$ cat config.mk
export PLATFORM = ihp-sg13g2
export DESIGN_NAME = pakin_flat
export DESIGN_NICKNAME = d
export VERILOG_FILES = /design/src/rtl/pakin_if.sv /design/src/rtl/pakin.sv /design/src/flat_wrapper.sv
export SDC_FILE = /design/constraint.sdc
export NUM_CORES = 1
export LEC_CHECK = 0
export ABC_CLOCK_PERIOD_IN_PS = 1900
export BUFFER_PORTS_ARGS = -buffer_cell sg13g2_buf_2
export CAP_MARGIN = 20
export CORE_MARGIN = 22
export CORE_UTILIZATION = 40
export CTS_CLUSTER_SIZE = 5
export DETAILED_ROUTE_END_ITERATION = 10
export GPL_ROUTABILITY_DRIVEN = 0
export MAX_ROUTING_LAYER = Metal4
export PLACE_DENSITY = 0.68
export SLEW_MARGIN = 25
export SYNTH_ARGS = -nofsm -noshare
export SYNTH_HDL_FRONTEND = slang
export SYNTH_SLANG_ARGS = --single-unit
$ cat constraint.sdc
create_clock -name i_clk -period 1.9 [get_ports i_clk]
set_clock_uncertainty 0.2 [all_clocks]
set_input_delay 0.095 -clock i_clk [delete_from_list [all_inputs] [get_ports i_clk]]
set_output_delay 0.095 -clock i_clk [all_outputs]
set_load 0.01 [all_outputs]
$ cat src/rtl/pakin_if.sv
`default_nettype none
// ============================================================================
// Module   : pakin_pkt_if / pakin_msg_if
// Brief    : 4-phase packet channel and 4-phase message channel for pakin.
// Revision : 1.0
// ============================================================================

interface pakin_pkt_if #(
    parameter int PSZ = 4
);
    logic [PSZ-1:0] pakio;
    logic           req;
    logic           ack;

    modport master (output pakio, output req, input  ack);
    modport slave  (input  pakio, input  req, output ack);
endinterface

interface pakin_msg_if #(
    parameter int ASZ = 6,
    parameter int DSZ = 4,
    parameter int RSZ = 2
);
    logic [ASZ-1:0] addr;
    logic [DSZ-1:0] data;
    logic [RSZ-1:0] red;
    logic           req;
    logic           ack;

    modport master (output addr, output data, output red, output req, input  ack);
    modport slave  (input  addr, input  data, input  red, input  req, output ack);
endinterface

`default_nettype wire

$ cat src/rtl/pakin.sv
`default_nettype none
// ============================================================================
// Module   : pakin
// Brief    : Reassembles PSZ-bit packets into {addr,data,red} messages, queues
//            them in a FIFO; PAKIN_RED_CHK_EN enables the redundancy check.
// Revision : 1.0
// ============================================================================

module pakin #(
    parameter int PSZ    = 4,
    parameter int ASZ    = 6,
    parameter int DSZ    = 4,
    parameter int RSZ    = 2,
    parameter int FSZ    = 3,
    parameter int FDEPTH = 4
) (
    input  wire          i_clk,
    input  wire          reset,
    output logic         ready,
    pakin_pkt_if.slave   rcv0,
    pakin_msg_if.master  snd0,
    output logic         err
);

    localparam int MSZ   = ASZ + DSZ + RSZ;
    localparam int FW    = FSZ * PSZ;
    localparam int PKW   = (FSZ > 1) ? $clog2(FSZ) : 1;
    localparam int SLOTS = (FSZ > 1) ? FSZ - 1 : 1;
    localparam int AW    = $clog2(FDEPTH);
    localparam int CW    = AW + 1;
    localparam logic [PKW-1:0] PK_LAST = PKW'(FSZ - 1);

    logic                       ready_q, ready_d;
    logic                       ack_q, ack_d;
    logic [PKW-1:0]             pk_q, pk_d;
    logic [SLOTS-1:0][PSZ-1:0]  slot_q, slot_d;
    logic [AW-1:0]              wr_ptr_q, wr_ptr_d;
    logic [AW-1:0]              rd_ptr_q, rd_ptr_d;
    logic [CW-1:0]              cnt_q, cnt_d;
    logic                       req_q, req_d;
    logic [MSZ-1:0]             out_q, out_d;
    logic                       err_q, err_d;
    logic [MSZ-1:0]             mem_q [FDEPTH];

    logic           full, empty, is_last, accept, red_ok, push, load, pop;
    logic [FW-1:0]  asm_full;
    logic [MSZ-1:0] asm_msg;

`ifdef PAKIN_RED_CHK_EN
    localparam int NSL = (ASZ + DSZ + RSZ - 1) / RSZ;
    logic [NSL*RSZ-1:0] ad_ext;
    logic [RSZ-1:0]     exp_red;
`endif

    always_comb begin
        full    = (cnt_q == CW'(FDEPTH));
        empty   = (cnt_q == '0);
        is_last = (pk_q == PK_LAST);
        accept  = ready_q && rcv0.req && !ack_q && (!is_last || !full);

        // Packet 0 is the MSB end; the live packet completes the LSB end.
        asm_full = '0;
        for (int k = 0; k < FSZ - 1; k++) begin
            asm_full[FW-1-k*PSZ -: PSZ] = slot_q[k];
        end
        asm_full[PSZ-1:0] = rcv0.pakio;
        asm_msg = asm_full[FW-1 -: MSZ];

`ifdef PAKIN_RED_CHK_EN
        ad_ext  = (NSL*RSZ)'(asm_msg[MSZ-1:RSZ]);
        exp_red = '0;
        for (int i = 0; i < NSL; i++) begin
            exp_red = exp_red ^ ad_ext[i*RSZ +: RSZ];
        end
        red_ok = (exp_red == asm_msg[RSZ-1:0]);
        err_d  = accept && is_last && !red_ok;
`else
        red_ok = 1'b1;
        err_d  = 1'b0;
`endif

        push = accept && is_last && red_ok;
        load = ready_q && !req_q && !snd0.ack && !empty;
        pop  = ready_q && req_q && snd0.ack;

        ready_d = 1'b1;

        ack_d = ack_q;
        if (accept) begin
            ack_d = 1'b1;
        end else if (ready_q && ack_q && !rcv0.req) begin
            ack_d = 1'b0;
        end

        pk_d = pk_q;
        if (accept) begin
            pk_d = is_last ? '0 : pk_q + PKW'(1);
        end

        slot_d = slot_q;
        for (int k = 0; k < FSZ - 1; k++) begin
            if (accept && (pk_q == PKW'(k))) begin
                slot_d[k] = rcv0.pakio;
            end
        end

        wr_ptr_d = push ? wr_ptr_q + AW'(1) : wr_ptr_q;
        rd_ptr_d = pop  ? rd_ptr_q + AW'(1) : rd_ptr_q;

        cnt_d = cnt_q;
        if (push && !pop) begin
            cnt_d = cnt_q + CW'(1);
        end else if (pop && !push) begin
            cnt_d = cnt_q - CW'(1);
        end

        req_d = req_q;
        out_d = out_q;
        if (load) begin
            req_d = 1'b1;
            out_d = mem_q[rd_ptr_q];
        end else if (pop) begin
            req_d = 1'b0;
        end
    end

    always_ff @(posedge i_clk) begin
        if (!reset) begin
            ready_q  <= 1'b0;
            ack_q    <= 1'b0;
            pk_q     <= '0;
            slot_q   <= '0;
            wr_ptr_q <= '0;
            rd_ptr_q <= '0;
            cnt_q    <= '0;
            req_q    <= 1'b0;
            out_q    <= '0;
            err_q    <= 1'b0;
        end else begin
            ready_q  <= ready_d;
            ack_q    <= ack_d;
            pk_q     <= pk_d;
            slot_q   <= slot_d;
            wr_ptr_q <= wr_ptr_d;
            rd_ptr_q <= rd_ptr_d;
            cnt_q    <= cnt_d;
            req_q    <= req_d;
            out_q    <= out_d;
            err_q    <= err_d;
        end
    end

    // Storage needs no reset: the count alone defines which entries are valid.
    always_ff @(posedge i_clk) begin
        if (push) begin
            mem_q[wr_ptr_q] <= asm_msg;
        end
    end

    assign ready     = ready_q;
    assign err       = err_q;
    assign rcv0.ack  = ack_q;
    assign snd0.req  = req_q;
    assign snd0.addr = out_q[MSZ-1 -: ASZ];
    assign snd0.data = out_q[RSZ+DSZ-1 -: DSZ];
    assign snd0.red  = out_q[RSZ-1:0];

endmodule

`default_nettype wire

$ cat src/flat_wrapper.sv
// flat-port wrapper written by rule: the top's interface ports become plain ports
module pakin_flat 
#(
    parameter int PSZ    = 4,
    parameter int ASZ    = 6,
    parameter int DSZ    = 4,
    parameter int RSZ    = 2,
    parameter int FSZ    = 3,
    parameter int FDEPTH = 4
)
  (i_clk, reset, ready, err, rcv0_pakio, rcv0_req, rcv0_ack, snd0_addr, snd0_data, snd0_red, snd0_req, snd0_ack);
  pakin_pkt_if #(.PSZ(PSZ)) rcv0_i ();
  pakin_msg_if #(.ASZ(ASZ), .DSZ(DSZ), .RSZ(RSZ)) snd0_i ();
  input  wire i_clk;
  input  wire reset;
  output logic ready;
  output logic err;
  input wire logic [$bits(rcv0_i.pakio)-1:0] rcv0_pakio;
  input wire logic [$bits(rcv0_i.req)-1:0] rcv0_req;
  output wire logic [$bits(rcv0_i.ack)-1:0] rcv0_ack;
  output wire logic [$bits(snd0_i.addr)-1:0] snd0_addr;
  output wire logic [$bits(snd0_i.data)-1:0] snd0_data;
  output wire logic [$bits(snd0_i.red)-1:0] snd0_red;
  output wire logic [$bits(snd0_i.req)-1:0] snd0_req;
  input wire logic [$bits(snd0_i.ack)-1:0] snd0_ack;
  assign rcv0_i.pakio = rcv0_pakio;
  assign rcv0_i.req = rcv0_req;
  assign rcv0_ack = rcv0_i.ack;
  assign snd0_addr = snd0_i.addr;
  assign snd0_data = snd0_i.data;
  assign snd0_red = snd0_i.red;
  assign snd0_req = snd0_i.req;
  assign snd0_i.ack = snd0_ack;
  pakin #(.PSZ(PSZ), .ASZ(ASZ), .DSZ(DSZ), .RSZ(RSZ), .FSZ(FSZ), .FDEPTH(FDEPTH)) u_core (.i_clk(i_clk), .reset(reset), .ready(ready), .rcv0(rcv0_i), .snd0(snd0_i), .err(err));
endmodule
==> tab_implementation.tex <==
\begin{tabular}{lr}
\hline
Metric & Value \\
\hline
\multicolumn{2}{l}{\textbf{Setup path}} \\
Crit path kind & register to register \\
Type of destination of the critical path & register \\
Worst R2R End & u\_core.mem\_q[0][9]\$\_DFFE\_PP\_ \\
Depth of the worst register-to-register path & 6 \\
Slowest CP cell & nor3\_2 \\
Flop-to-flop setup slack & 0.18 ns \\
CP Data Arrival Time & 1.73 ns \\
Largest stage delay, worst path & 0.35 ns \\
Required time at the endpoint of the critical path & 1.91 ns \\
Most common cell type on the critical path & nor3\_2 \\
Highest net fanout along the worst path & 6 \\
Beginning of the worst register-to-register path & u\_core.ready\$\_DFF\_P\_ \\
Cells traversed along the worst timing path & nand3b\_1, nor3\_2, nand2\_1, nor3\_2, buf\_8, mux2\_1 \\
Critical path startpoint category & register \\
\multicolumn{2}{l}{\textbf{Yosys}} \\
Flip-flop and latch count after synthesis & 80 \\
Average footprint of a synthesized cell & 23.8 um2 \\
Total of warnings raised by yosys & 1 \\
Syn Inst Count & 271 \\
Fraction of the yosys area taken by sequential cells & 60.9\% \\
Post-synth cell types & 26 \\
Synth Flop Type & dfrbpq\_1 \\
Mapped Area & 6440 um2 \\
\multicolumn{2}{l}{\textbf{CTS}} \\
Clock network latency to the later pin of the worst-skew pair & 0.33 ns \\
Buffer cell driving the clock tree root & buf\_4 \\
Resized Gates After CTS & 0 \\
Clock slew seen by the registers of the worst setup and hold paths & 0.03 ns \\
Number of clock sinks & 80 \\
Clock tree from TritonCTS & built \\
TritonCTS buffer count & 17 \\
Depth of the CTS H-tree & 4 \\
Clock Tree Buf Depth & 2 \\
\multicolumn{2}{l}{\textbf{Final layout}} \\
Area growth from synthesis to final layout & 20.9\% \\
Number of diodes & 0 \\
Number of non-filler instances in the completed layout & 404 \\
Share of post-route cells with drive strength above 1 & 11.6\% \\
Final standard cell area without fillers & 7790 um2 \\
Layout net count & 414 \\
\multicolumn{2}{l}{\textbf{Floorplan}} \\
I/O pin total & 24 \\
FP Rows & 33 \\
Tap cells & 0 \\
Area of the core & 15800 um2 \\
Die ar. & 29200 um2 \\
Die boundary height & 171 um \\
Starting density of the core & 40.7\% \\
Die span in x & 171 um \\
\multicolumn{2}{l}{\textbf{Timing}} \\
Final Setup Violations & 0 \\
Pins over their fanout limit & 1 \\
Slew Viols, Final & 0 \\
RSZ-0062 raised after global routing & false \\
Count of final hold-check violations & 0 \\
Tightest Pin Transition & 0.396 ns \\
Headroom to the max-slew limit & 84.2\% \\
Final worst path period need & 1.72 ns \\
Achievable Freq & 0.582 GHz \\
Final worst path period share & 90.5\% \\
Summed negative setup slack over all endpoints & 0 ns \\
Final critical-path setup slack & 0.180 ns \\
\multicolumn{2}{l}{\textbf{Status}} \\
Outcome & finished, violations left \\
Failing checks & fanout limit \\
\multicolumn{2}{l}{\textbf{Detailed routing}} \\
Detailed-router iteration count before antenna repair & 4 \\
Drt drc & 0 \\
Detail-routed via count per cell & 5.28 \\
Routed Wire Length & 9.80 mm \\
Initial DRC count & 92 \\
Detail Route Antenna Nets & 0 \\
Detailed-route via count & 2134 \\
Average wire per standard cell & 24.2 um \\
\multicolumn{2}{l}{\textbf{Global route}} \\
First-pass GRT wire length & 15.8 mm \\
Number of global-route vias before repair & 2375 \\
Initial antenna violation count & 0 \\
Maximum number of pins on one net before global-route repair & 17 \\
Total global routing overflow & 0 \\
Global-route usage over all layers & 6.85\% \\
\multicolumn{2}{l}{\textbf{Power}} \\
Relative contribution of the clock network to total power & 30.3\% \\
Total power per unit cell area & 442 nW/um2 \\
Switching power & 0.468 mW \\
Leakage & 543 nW \\
Proportion of power drawn by combinational gates & 2.4\% \\
Switching share of power & 13.6\% \\
Pint & 2.97 mW \\
Proportion of power drawn by flip-flops and latches & 67.3\% \\
Highest ir drop seen on vdd & 0.00751 V \\
\multicolumn{2}{l}{\textbf{Hold path}} \\
Cell depth of the worst min-delay path & 2 \\
Worst hold endpoint & u\_core.ready\$\_DFF\_P\_ \\
Worst min-delay path category & primary input to register \\
Startpoint of the most critical hold path & reset \\
\multicolumn{2}{l}{\textbf{Run}} \\
Max-capacitance violation count & 0 \\
\multicolumn{2}{l}{\textbf{Placement}} \\
Pre-CTS setup slack & 0.195 ns \\
\# placed instances & 380 \\
Final HPWL DP & 7.34 mm \\
Count of buffers inserted at the top-level ports & 22 \\
Area after DPL & 7280 um2 \\
\hline
\end{tabular}
==> metal layers <==
metal | wire length (um) | global-route usage (%) | up-vias
Metal1 | - | - | 1211
Metal2 | 5510 | 12.5 | 923
Metal3 | 4280 | 7.77 | 0
Metal4 | 0 | 0 | 0
Metal5 | 0 | - | -
==> critical path, delay by kind of cell, from the launching register on <==
kind | cells | cell delay [ns]
buffers and inverters | 1 | 0.17
muxes | 1 | 0.15
and+or+nand+nor | 4 | 0.84
DFF | 1 | 0.23
==> timing repair <==
action	CTS	global route
setup buffers	0	0
hold buffers	7	0
endpoints found under the hold margin	35	0
==> cell usage after synthesis, types with 3 or more instances <==
cell,number,area (um2)
nor3_1,3,27.2
buf_2,4,36.3
buf_4,3,43.5
mux2_1,51,925
dfrbpq_1,80,3920
inv_1,5,27.2
and2_1,4,36.3
a21oi_1,26,236
buf_1,8,58.1
nand2b_1,21,191
nand3_1,3,27.2
nor2_1,10,72.6
mux4_1,12,457
nand2_1,23,167
==> power by group through the flow <==
stage / registers [mW] / logic, mW / clock network (mW)
6_report: 2.31 / 0.0823 / 1.04
5_1_grt: 2.31 / 0.0934 / 1.14
4_1_cts: 2.31 / 0.0806 / 1.07
3_5_place_dp: 2.34 / 0.0715 / 0
3_3_place_gp: 2.34 / 0.0708 / 0
2_1_floorplan: 2.33 / 0.0496 / 0
==> how the worst max path moves through the flow <==
stage	end	startpoint	slack, ns	cells past startpoint
6_report	u_core.mem_q[0][9]$_DFFE_PP_	u_core.ready$_DFF_P_	0.18	6
5_1_grt	u_core.mem_q[0][9]$_DFFE_PP_	u_core.ready$_DFF_P_	0.07	6
4_1_cts	u_core.mem_q[0][9]$_DFFE_PP_	u_core.ready$_DFF_P_	0.18	6
3_5_place_dp	u_core.mem_q[0][6]$_DFFE_PP_	u_core.ready$_DFF_P_	0.19	6
3_3_place_gp	u_core.mem_q[2][10]$_DFFE_PP_	u_core.cnt_q[1]$_SDFFE_PN0P_	0.24	6
2_1_floorplan	u_core.mem_q[3][10]$_DFFE_PP_	u_core.ready$_DFF_P_	0.43	7
==> registers in the layout, summed over array words and instances (netlist names) <==
register	flops
u_core.snd0.req	1
u_core.cnt_q	3
u_core.rcv0.ack	1
u_core.wr_ptr_q	2
u_core.out_q	12
u_core.ready	1
u_core.rd_ptr_q	2
u_core.pk_q	2
u_core.asm_full	8
u_core.mem_q	48
==> metrics by stage <==
| stage | hold slack, ns | power (mW) | util [%] |
|---|---|---|---|
| floorplan | -0.0728 | 2.38 | - |
| global placement | 0.0349 | 2.41 | 46.1 |
| detailed placement | 0.0365 | 2.41 | 46.1 |
| CTS | 0.0699 | 3.46 | 49.3 |
| global route | 0.0838 | 3.54 | 49.3 |
| finish | 0.0929 | 3.44 | 49.3 |
==> final cells by class <==
class                      instances  area [um2]
clock buffer                      17         392
fill                             883        8020
inverter                           5        27.2
multi-input combinational        169        2340
sequential                        80        3920
tie                               81         588
timing repair buffer              52         521
==> kinds of logic (layout without fill, tap and decap cells) <==
| family | after synthesis | in the layout | share of synthesized area [%] |
|---|---|---|---|
| and+or+nand+nor | 73 | 73 | 9.84 |
| other | 2 | 81 | 0.225 |
| buffers and inverters | 20 | 74 | 2.56 |
| xor gates and xnor gates | 4 | 4 | 0.902 |
| muxes | 63 | 63 | 21.5 |
| AOI/OAI and AO/OA | 29 | 29 | 4.11 |
| DFF | 80 | 80 | 60.9 |
==> layout by cell type (no fill, tap or decap), drive strengths merged, types with 3 or more instances in the layout <==
master        n
dlygate4sd3   7
nand3         3
mux2         51
tiehi        80
dfrbpq       80
mux4         12
nand2b       21
and2          4
nor2         10
buf          62
nand2        23
nor3          5
inv           5
a21oi        26
Power figures use the tool's default switching activity.
